File: config.mk
export PLATFORM = asap7
export DESIGN_NAME = regfile_sb
export DESIGN_NICKNAME = d
export VERILOG_FILES = /design/src/rtl/regfile_pkg.sv /design/src/rtl/regfile_scoreboard.sv /design/src/rtl/regfile_sb.sv
export SDC_FILE = /design/constraint.sdc
export NUM_CORES = 2
export LEC_CHECK = 0
export BUFFER_PORTS_ARGS = -buffer_cell BUFx2_ASAP7_75t_R
export CORE_ASPECT_RATIO = 0.9
export CORE_MARGIN = 1.2
export CORE_UTILIZATION = 63
export CORNER = WC
export DETAILED_ROUTE_END_ITERATION = 7
export PLACE_DENSITY_LB_ADDON = 0.2
export SETUP_SLACK_MARGIN = 5.0
export SLEW_MARGIN = 20
export SYNTH_ARGS = -nofsm -noshare
export SYNTH_HDL_FRONTEND = slang
export SYNTH_HIERARCHICAL = 1
export SYNTH_MINIMUM_KEEP_SIZE = 0
export SYNTH_SLANG_ARGS = --single-unit
export TNS_END_PERCENT = 20
File: constraint.sdc
# times in ps, capacitances in fF
create_clock -name clk -period 520 [get_ports clk]
set_input_delay 26 -clock clk [delete_from_list [all_inputs] [get_ports clk]]
set_output_delay 26 -clock clk [all_outputs]
set_load 0.5 [all_outputs]
File: src/rtl/regfile_pkg.sv
// Shared defaults and index type for the scoreboarded register file.
package regfile_pkg;
    localparam int XLEN_DEF  = 32;
    localparam int NREGS_DEF = 32;
    localparam int LED_REG   = 11;

    typedef logic [$clog2(NREGS_DEF)-1:0] reg_idx_t;
endpackage

File: src/rtl/regfile_scoreboard.sv
// Per-register busy bits with reservation grant and per-read-port busy flags.
// REGFILE_BYPASS_EN: a same-cycle writeback masks rd_busy for the matching port.
module regfile_scoreboard
    import regfile_pkg::*;
#(
    parameter int NREGS = NREGS_DEF,
    parameter int NRD   = 2,
    parameter int AW    = $clog2(NREGS)
) (
    input  logic            clk,
    input  logic            rst,
    input  logic            wr_en,
    input  logic [AW-1:0]   wr_addr,
    input  logic            rsv_en,
    input  logic [AW-1:0]   rsv_addr,
    input  logic [NRD*AW-1:0] rd_addr,
    output logic            rsv_ok,
    output logic [NRD-1:0]  rd_busy
);
    logic [NREGS-1:0] busy;
    logic             rsv_set;

    // A writeback landing on the reserved index frees it this very cycle.
    assign rsv_ok  = (rsv_addr == '0) || !busy[rsv_addr] || (wr_en && wr_addr == rsv_addr);
    assign rsv_set = rsv_en && rsv_ok && (rsv_addr != '0);

    always_ff @(posedge clk) begin
        if (rst) begin
            busy <= '0;
        end else begin
            for (int r = 1; r < NREGS; r++) begin
                if (rsv_set && rsv_addr == AW'(r))
                    busy[r] <= 1'b1;
                else if (wr_en && wr_addr == AW'(r))
                    busy[r] <= 1'b0;
            end
            busy[0] <= 1'b0;
        end
    end

    for (genvar i = 0; i < NRD; i++) begin : g_rd
        logic [AW-1:0] idx;
        logic          wr_hit;
        assign idx = rd_addr[i*AW +: AW];
`ifdef REGFILE_BYPASS_EN
        assign wr_hit = wr_en && (wr_addr == idx);
`else
        assign wr_hit = 1'b0;
`endif
        assign rd_busy[i] = busy[idx] && (idx != '0) && !wr_hit;
    end
endmodule

File: src/rtl/regfile_sb.sv
// Register file with NRD combinational read ports, one writeback port and a busy scoreboard.
// REGFILE_BYPASS_EN: reads of the index being written return write_port in the same cycle.
module regfile_sb
    import regfile_pkg::*;
#(
    parameter int XLEN  = XLEN_DEF,
    parameter int NREGS = NREGS_DEF,
    parameter int NRD   = 2,
    parameter int AW    = $clog2(NREGS)
) (
    input  logic              clk,
    input  logic              rst,
    input  logic              wr_rd_en,
    input  logic [AW-1:0]     addr_wr,
    input  logic [XLEN-1:0]   write_port,
    input  logic [NRD*AW-1:0] addr_rd,
    output logic [NRD*XLEN-1:0] read_port,
    output logic [NRD-1:0]    rd_busy,
    input  logic              rsv_en,
    input  logic [AW-1:0]     rsv_addr,
    output logic              rsv_ok,
    output logic              led
);
    logic [XLEN-1:0] regs [NREGS];
    logic            wr_fire;

    assign wr_fire = wr_rd_en && (addr_wr != '0);

    always_ff @(posedge clk) begin
        if (rst) begin
            for (int r = 0; r < NREGS; r++) regs[r] <= '0;
        end else if (wr_fire) begin
            regs[addr_wr] <= write_port;
        end
    end

    for (genvar i = 0; i < NRD; i++) begin : g_rd
        logic [AW-1:0] idx;
        assign idx = addr_rd[i*AW +: AW];
`ifdef REGFILE_BYPASS_EN
        assign read_port[i*XLEN +: XLEN] = (idx == '0)                    ? '0 :
                                           (wr_fire && addr_wr == idx)    ? write_port :
                                                                            regs[idx];
`else
        assign read_port[i*XLEN +: XLEN] = (idx == '0) ? '0 : regs[idx];
`endif
    end

    // Debug flag looks only at stored state; small configs without LED_REG tie it low.
    if (LED_REG < NREGS) begin : g_led
        assign led = (regs[LED_REG] == XLEN'(1));
    end else begin : g_no_led
        assign led = 1'b0;
    end

    regfile_scoreboard #(.NREGS(NREGS), .NRD(NRD), .AW(AW)) u_sb (
        .clk      (clk),
        .rst      (rst),
        .wr_en    (wr_rd_en),
        .wr_addr  (addr_wr),
        .rsv_en   (rsv_en),
        .rsv_addr (rsv_addr),
        .rd_addr  (addr_rd),
        .rsv_ok   (rsv_ok),
        .rd_busy  (rd_busy)
    );
endmodule

# Yosys cells after proc, flatten, opt, wreduce, memory -nomap -nowiden
# Memory sizes are Yosys's and may differ from the RTL's.
# Cells that the tools add are included.
# word_totals
ff_bits	32
mem_bits_rw	1024
inputBits	56
output_inout_bits	68
elab_cells	288
memories	1
# op_classes
order_cmp	3
eq_ne	64
n_mux	78
n_reduce_logical	110
# mem_list
memory	words	width	read_ports	rd_clocked_by_memory_dff	wr	line	text
regs	32	32	3	0	32	regfile_sb.sv:24	logic [XLEN-1:0] regs [NREGS];
# ops
operator	n
equality test 5 bit, second input constant	32
two-way mux 32 bit	3
equality test 5 x 4 -> 1 bit, second input constant	16
two-way mux 1 bit	71
logical AND 1 bit	68
nonzero test 2 bit	31
equality test 5 x 3 -> 1 bit, second input constant	8
equality test 32 x 1 -> 1 bit, second input constant	1
OR reduction 32 bit	1
equality test 5 x 2 -> 1 bit, second input constant	4
nonzero test 5 bit	4
less-than comparator 5 x 6 -> 1 bit, second input constant	3
binary-select mux 1 bit (select 5 bit)	3
zero test 5 bit	3
equality test 5 x 1 -> 1 bit, second input constant	2
equality test 5 bit	1
two-way mux 5 bit	1
logical OR 1 bit	2
zero test 1 bit	1

# Depth between registers and ports, before layout
# logic_depth
ltp_word	9
ltp_mapped	9
mapped_depth_nobuf	6

# By module
# The synthesis kept the hierarchy.
# by_module_without_submodules
module	instances	cells_per_inst	area_per_inst_um2	seq_area_each_um2
regfile_sb	1	7034	883.650	289.267
regfile_scoreboard	1	379	42.165	9.040

# Least setup slack after synthesis
# Ideal clock, no wire load.
# synth_path
path_kind	flip-flop to flip-flop
startpoint	register u_sb.busy[21]
endpoint	register u_sb.busy[16]
setup_time_ps	29.8
arrival_ps	387.9
required_ps	490.2
path_slack_ps	102.2
path_stages_with_launch	8
n_path_buf	1
synth_period_minus_slack_ps	417.8
cell_sequence	DFFHQNx1 > NAND2x1 > OA211x2 > OA211x2 > OR4x1 > AO31x2 > BUFx12f > OAI22x1
# synth_via
elab_chain_len	9
word_cells_on_any_way	10
cone_classes	3 x mux; 7 x reduce/logical
# synth_lines
item	line	text
start, declared	regfile_scoreboard.sv:20	logic [NREGS-1:0] busy;
start signal, assigned	regfile_scoreboard.sv:29	busy <= '0;
start signal, assigned by index	regfile_scoreboard.sv:33	busy[r] <= 1'b1;
start signal, assigned by index	regfile_scoreboard.sv:35	busy[r] <= 1'b0;
binary-select mux 1 bit (select 5 bit) (*)	regfile_scoreboard.sv:24	assign rsv_ok = (rsv_addr == '0) || !busy[rsv_addr] || (wr_en && wr_addr == rsv_addr);
two-way mux 1 bit (implied by the code) (*)	regfile_scoreboard.sv:24	
zero test 1 bit (*)	regfile_scoreboard.sv:24	
logical OR 1 bit (*) (2 in series)	regfile_scoreboard.sv:24	
logical AND 1 bit (*) (2 in series)	regfile_scoreboard.sv:25	assign rsv_set = rsv_en && rsv_ok && (rsv_addr != '0);
logical AND 1 bit (*)	regfile_scoreboard.sv:32	if (rsv_set && rsv_addr == AW'(r))
two-way mux 1 bit / nonzero test 2 bit (equally long branches)	-	
# Mark *: on every way between the ends. The rest lies on a longest branch, timed or not. The select of a mux whose other input is x is not followed.
# A chain may end at the register's enable or synchronous reset.

==> impl_metrics.toml <==
[outcome]
outcome = "finished, violations left"
violations = "setup timing"

[timing]
fmaxAchievable_ghz = 1.70
grt_setup_unrepaired = "yes"
fin_crit_ps = 587
hold_viol_final = 0
setup_viol = 72
setup_ws_ps = -66.6
fin_crit_sh_pct = 113
skew_ps = 8.59
worstMarginPinSlew_ps = 281
max_slew_margin_pct = 12.1
drv_slew = 0

[cts]
root_buffer = "BUFx8"
cts_tree = "done"
clock-sinks = 1023
clockBufferDepth = 3
cts.clk_slew.worst_paths_ps = 26
worstSkewPairLatency_ps = 169
htreeDepth = 2
cts_inserted_buffers = 58

[run]
drv_cap = 0

[synthesis]
ys_seq_area_share_pct = 32.2
synthDistinctLibCells = 37
synth-seq-cells = 1023
yosys_warnings = 33
syn_inst = 7413
synth_area_per_cell_um2 = 0.125
synth_area_um2 = 926
synth_fp_nets = 7469
synthFlopType = "DFFHQNx1"
async_flop_share_pct = 0

[pwr]
irDropWorstVdd_uv = 3070
p_per_area_nw_per_um2 = 4180
seq_power_share_pct = 47.0
p_sw_uw = 1100
p_comb_share_pct = 17.5
p_clk_share_pct = 35.5
sw_frac_of_total_pct = 27.2
p_int_uw = 2930
leakage_uw = 14.1

[global_routing]
grt_start_max_net_pins = 72
grt_util_all_layers_pct = 18.8
grt_overflow_total = 0
grt_pass1_vias = 61403
grt_pass1_wl_um = 38800

[final_layout]
final_layout_size_suffix_gt1_share_pct = 41.5
final_core_util_pct = 66.2
area_delta_synth_final_pct = 4.43
final_nets = 7479
antenna_cells = 0

[worst_setup_path]
crit_type = "flop to primary output"
path_cells = "BUFx3 > NAND2x1 > OA211x2 > OR3x1 > AO221x1 > OA31x2 > BUFx3"
cp.required_ps = 494
crit_path_max_incr_delay_ps = 93
critPathSlowestCell = "DFFHQNx1"
worst_ep_arrival_time_ps = 561
crit_top_cell = "BUFx3"
end_kind = "primary output"
cp_max_fo = 3
startpoint_type = "flop"

[die]
initial_core_util_pct = 63.4
ios = 124
die_x_um = 42.8
die_area_um2 = 1660
die_h_um = 38.8
coreArea_um2 = 1460
std_cell_rows = 134

[routing]
route.m3.wl_um = 13000
wirelength_um = 27500
first_iter_violations = 2093
wl_m2_um = 8610
avgViaCountPerCell = 9.62
wl_m4_um = 4830
drtAntennaViolNets = 0
wire_per_inst_um = 3.52
vias = 75140
firstDrtPassIters = 5
drc = 0

[hold_path]
hold_path_class = "primary input to flop"

[placed_design]
hpwl_um = 18300
io_buffers = 123
place.gp.congestion = 0.627
place_ws_ps = 17.8
timing repair:
item                       in CTS  in global routing
setup endpoints to repair      68                 69
hold buffers                  101                  2
gates resized for setup        43                 17
pin swaps                      88                 59
hold endpoints to repair     1023                 16
setup buffers                  78                 53
gates cloned                    0                  0
final cells by class:
| type | instances | area (um^2) |
|---|---|---|
| repair buffers | 791 | 74.3 |
| multi-input cells | 4997 | 535 |
| fillers | 7488 | 493 |
| inverters | 552 | 24.6 |
| clock buffers | 90 | 23.3 |
| clock inverters | 18 | 1.56 |
| well taps | 336 | 9.80 |
| flip-flops and latches | 1023 | 298 |
critical path: cells and delay by family (launching register included):
| kind | cells | cell delay [ps] |
|---|---|---|
| buffers and inverters | 2 | 73 |
| AOI/OAI and AO/OA | 3 | 172 |
| and+or+nand+nor | 2 | 56 |
| DFF | 1 | 93 |
path summary, 6_finish.rpt:
check                             start  slack (ps)                          to  depth (start not counted)
min reg2reg  u_sb/busy[12]$_SDFFE_PP0P_          96  u_sb/busy[12]$_SDFFE_PP0P_                          2
max reg2reg  u_sb/busy[19]$_SDFFE_PP0P_         -18   u_sb/busy[2]$_SDFFE_PP0P_                         10
max          regs[25][19]$_SDFFCE_PN0P_         -67               read_port[51]                          7
min                      write_port[22]          11  regs[14][22]$_SDFFCE_PN0P_                          4
registers in the layout, summed over array words and instances, names as in the netlist:
register   count
regs         992
u_sb/busy     31
metrics by stage:
step / hold slack [ps] / cell area, um^2 / setup TNS [ps] / std cells / power, uW
6_report: 10.7 / 967 / -2467 / 7807 / 4040
5_1_grt: 1.94 / 967 / -3609 / 7807 / 4100
4_1_cts: 0.130 / 962 / -2914 / 7752 / 4010
3_5_place_dp: 94.4 / 924 / 0 / 7465 / 2630
3_3_place_gp: 93.1 / 924 / 0 / 7465 / 2630
2_1_floorplan: 38.7 / 926 / 0 / 7413 / 2500
cells in the mapped netlist, types with 49 or more instances:
library cell  count  area [um^2]
OA211x2         682         79.5
DFFHQNx1       1023          298
OAI21x1         984          115
OR3x1           270         23.6
NAND2x1         780         68.2
INVx1           546         23.9
AND2x2          213         18.6
OR4x1            51         5.21
OA21x2         1146          117
BUFx2           608         44.3
AND3x1           86         7.52
AO21x1          291         25.5
AOI21x1          49         5.72
AO221x1         144         21.0
AOI221x1         57         11.6
BUFx3           189         16.5
cells by family after synthesis:
group | share of synthesized area [%]
AO/OA/AOI/OAI | 43.2
AND/OR/NAND/NOR | 14.5
buffers and inverters | 10.0
flip-flops | 32.2
XOR/XNOR | 0.0866
cells in the final DEF, fill, tap and decap left out, types with 21 or more instances in the layout:
cell type  count
NOR2x1        42
AOI221x1      57
AO31x2        25
DFFHQNx1    1023
OA21x2      1146
NAND2x1      780
INVx1        541
OA31x2        28
BUFx2        424
AOI21x1       49
AND2x2       213
OA211x2      682
AND3x1        86
OR3x1        269
OAI21x1      984
OAI22x1       21
BUFx16f       54
AO21x1       288
BUFx5         46
OR2x2         28
OR4x1         51
BUFx3        156
AO221x1      144
BUFx6f       161
power groups by stage:
stage	registers [uW]	logic, uW	clock network (uW)
global route	1900	724	1470
finish	1900	707	1430
floorplan	1960	541	0
detailed placement	1960	669	0
CTS	1900	690	1420
global placement	1960	665	0
layer usage:
layer	GRT usage [%]	part of all wire, %
M7	0.202	0.13
M6	0.0589	0.13
M5	4.01	3.5
M4	5.81	18
M3	37.7	47
M2	44.1	31
(Power assumes the default switching activity.)
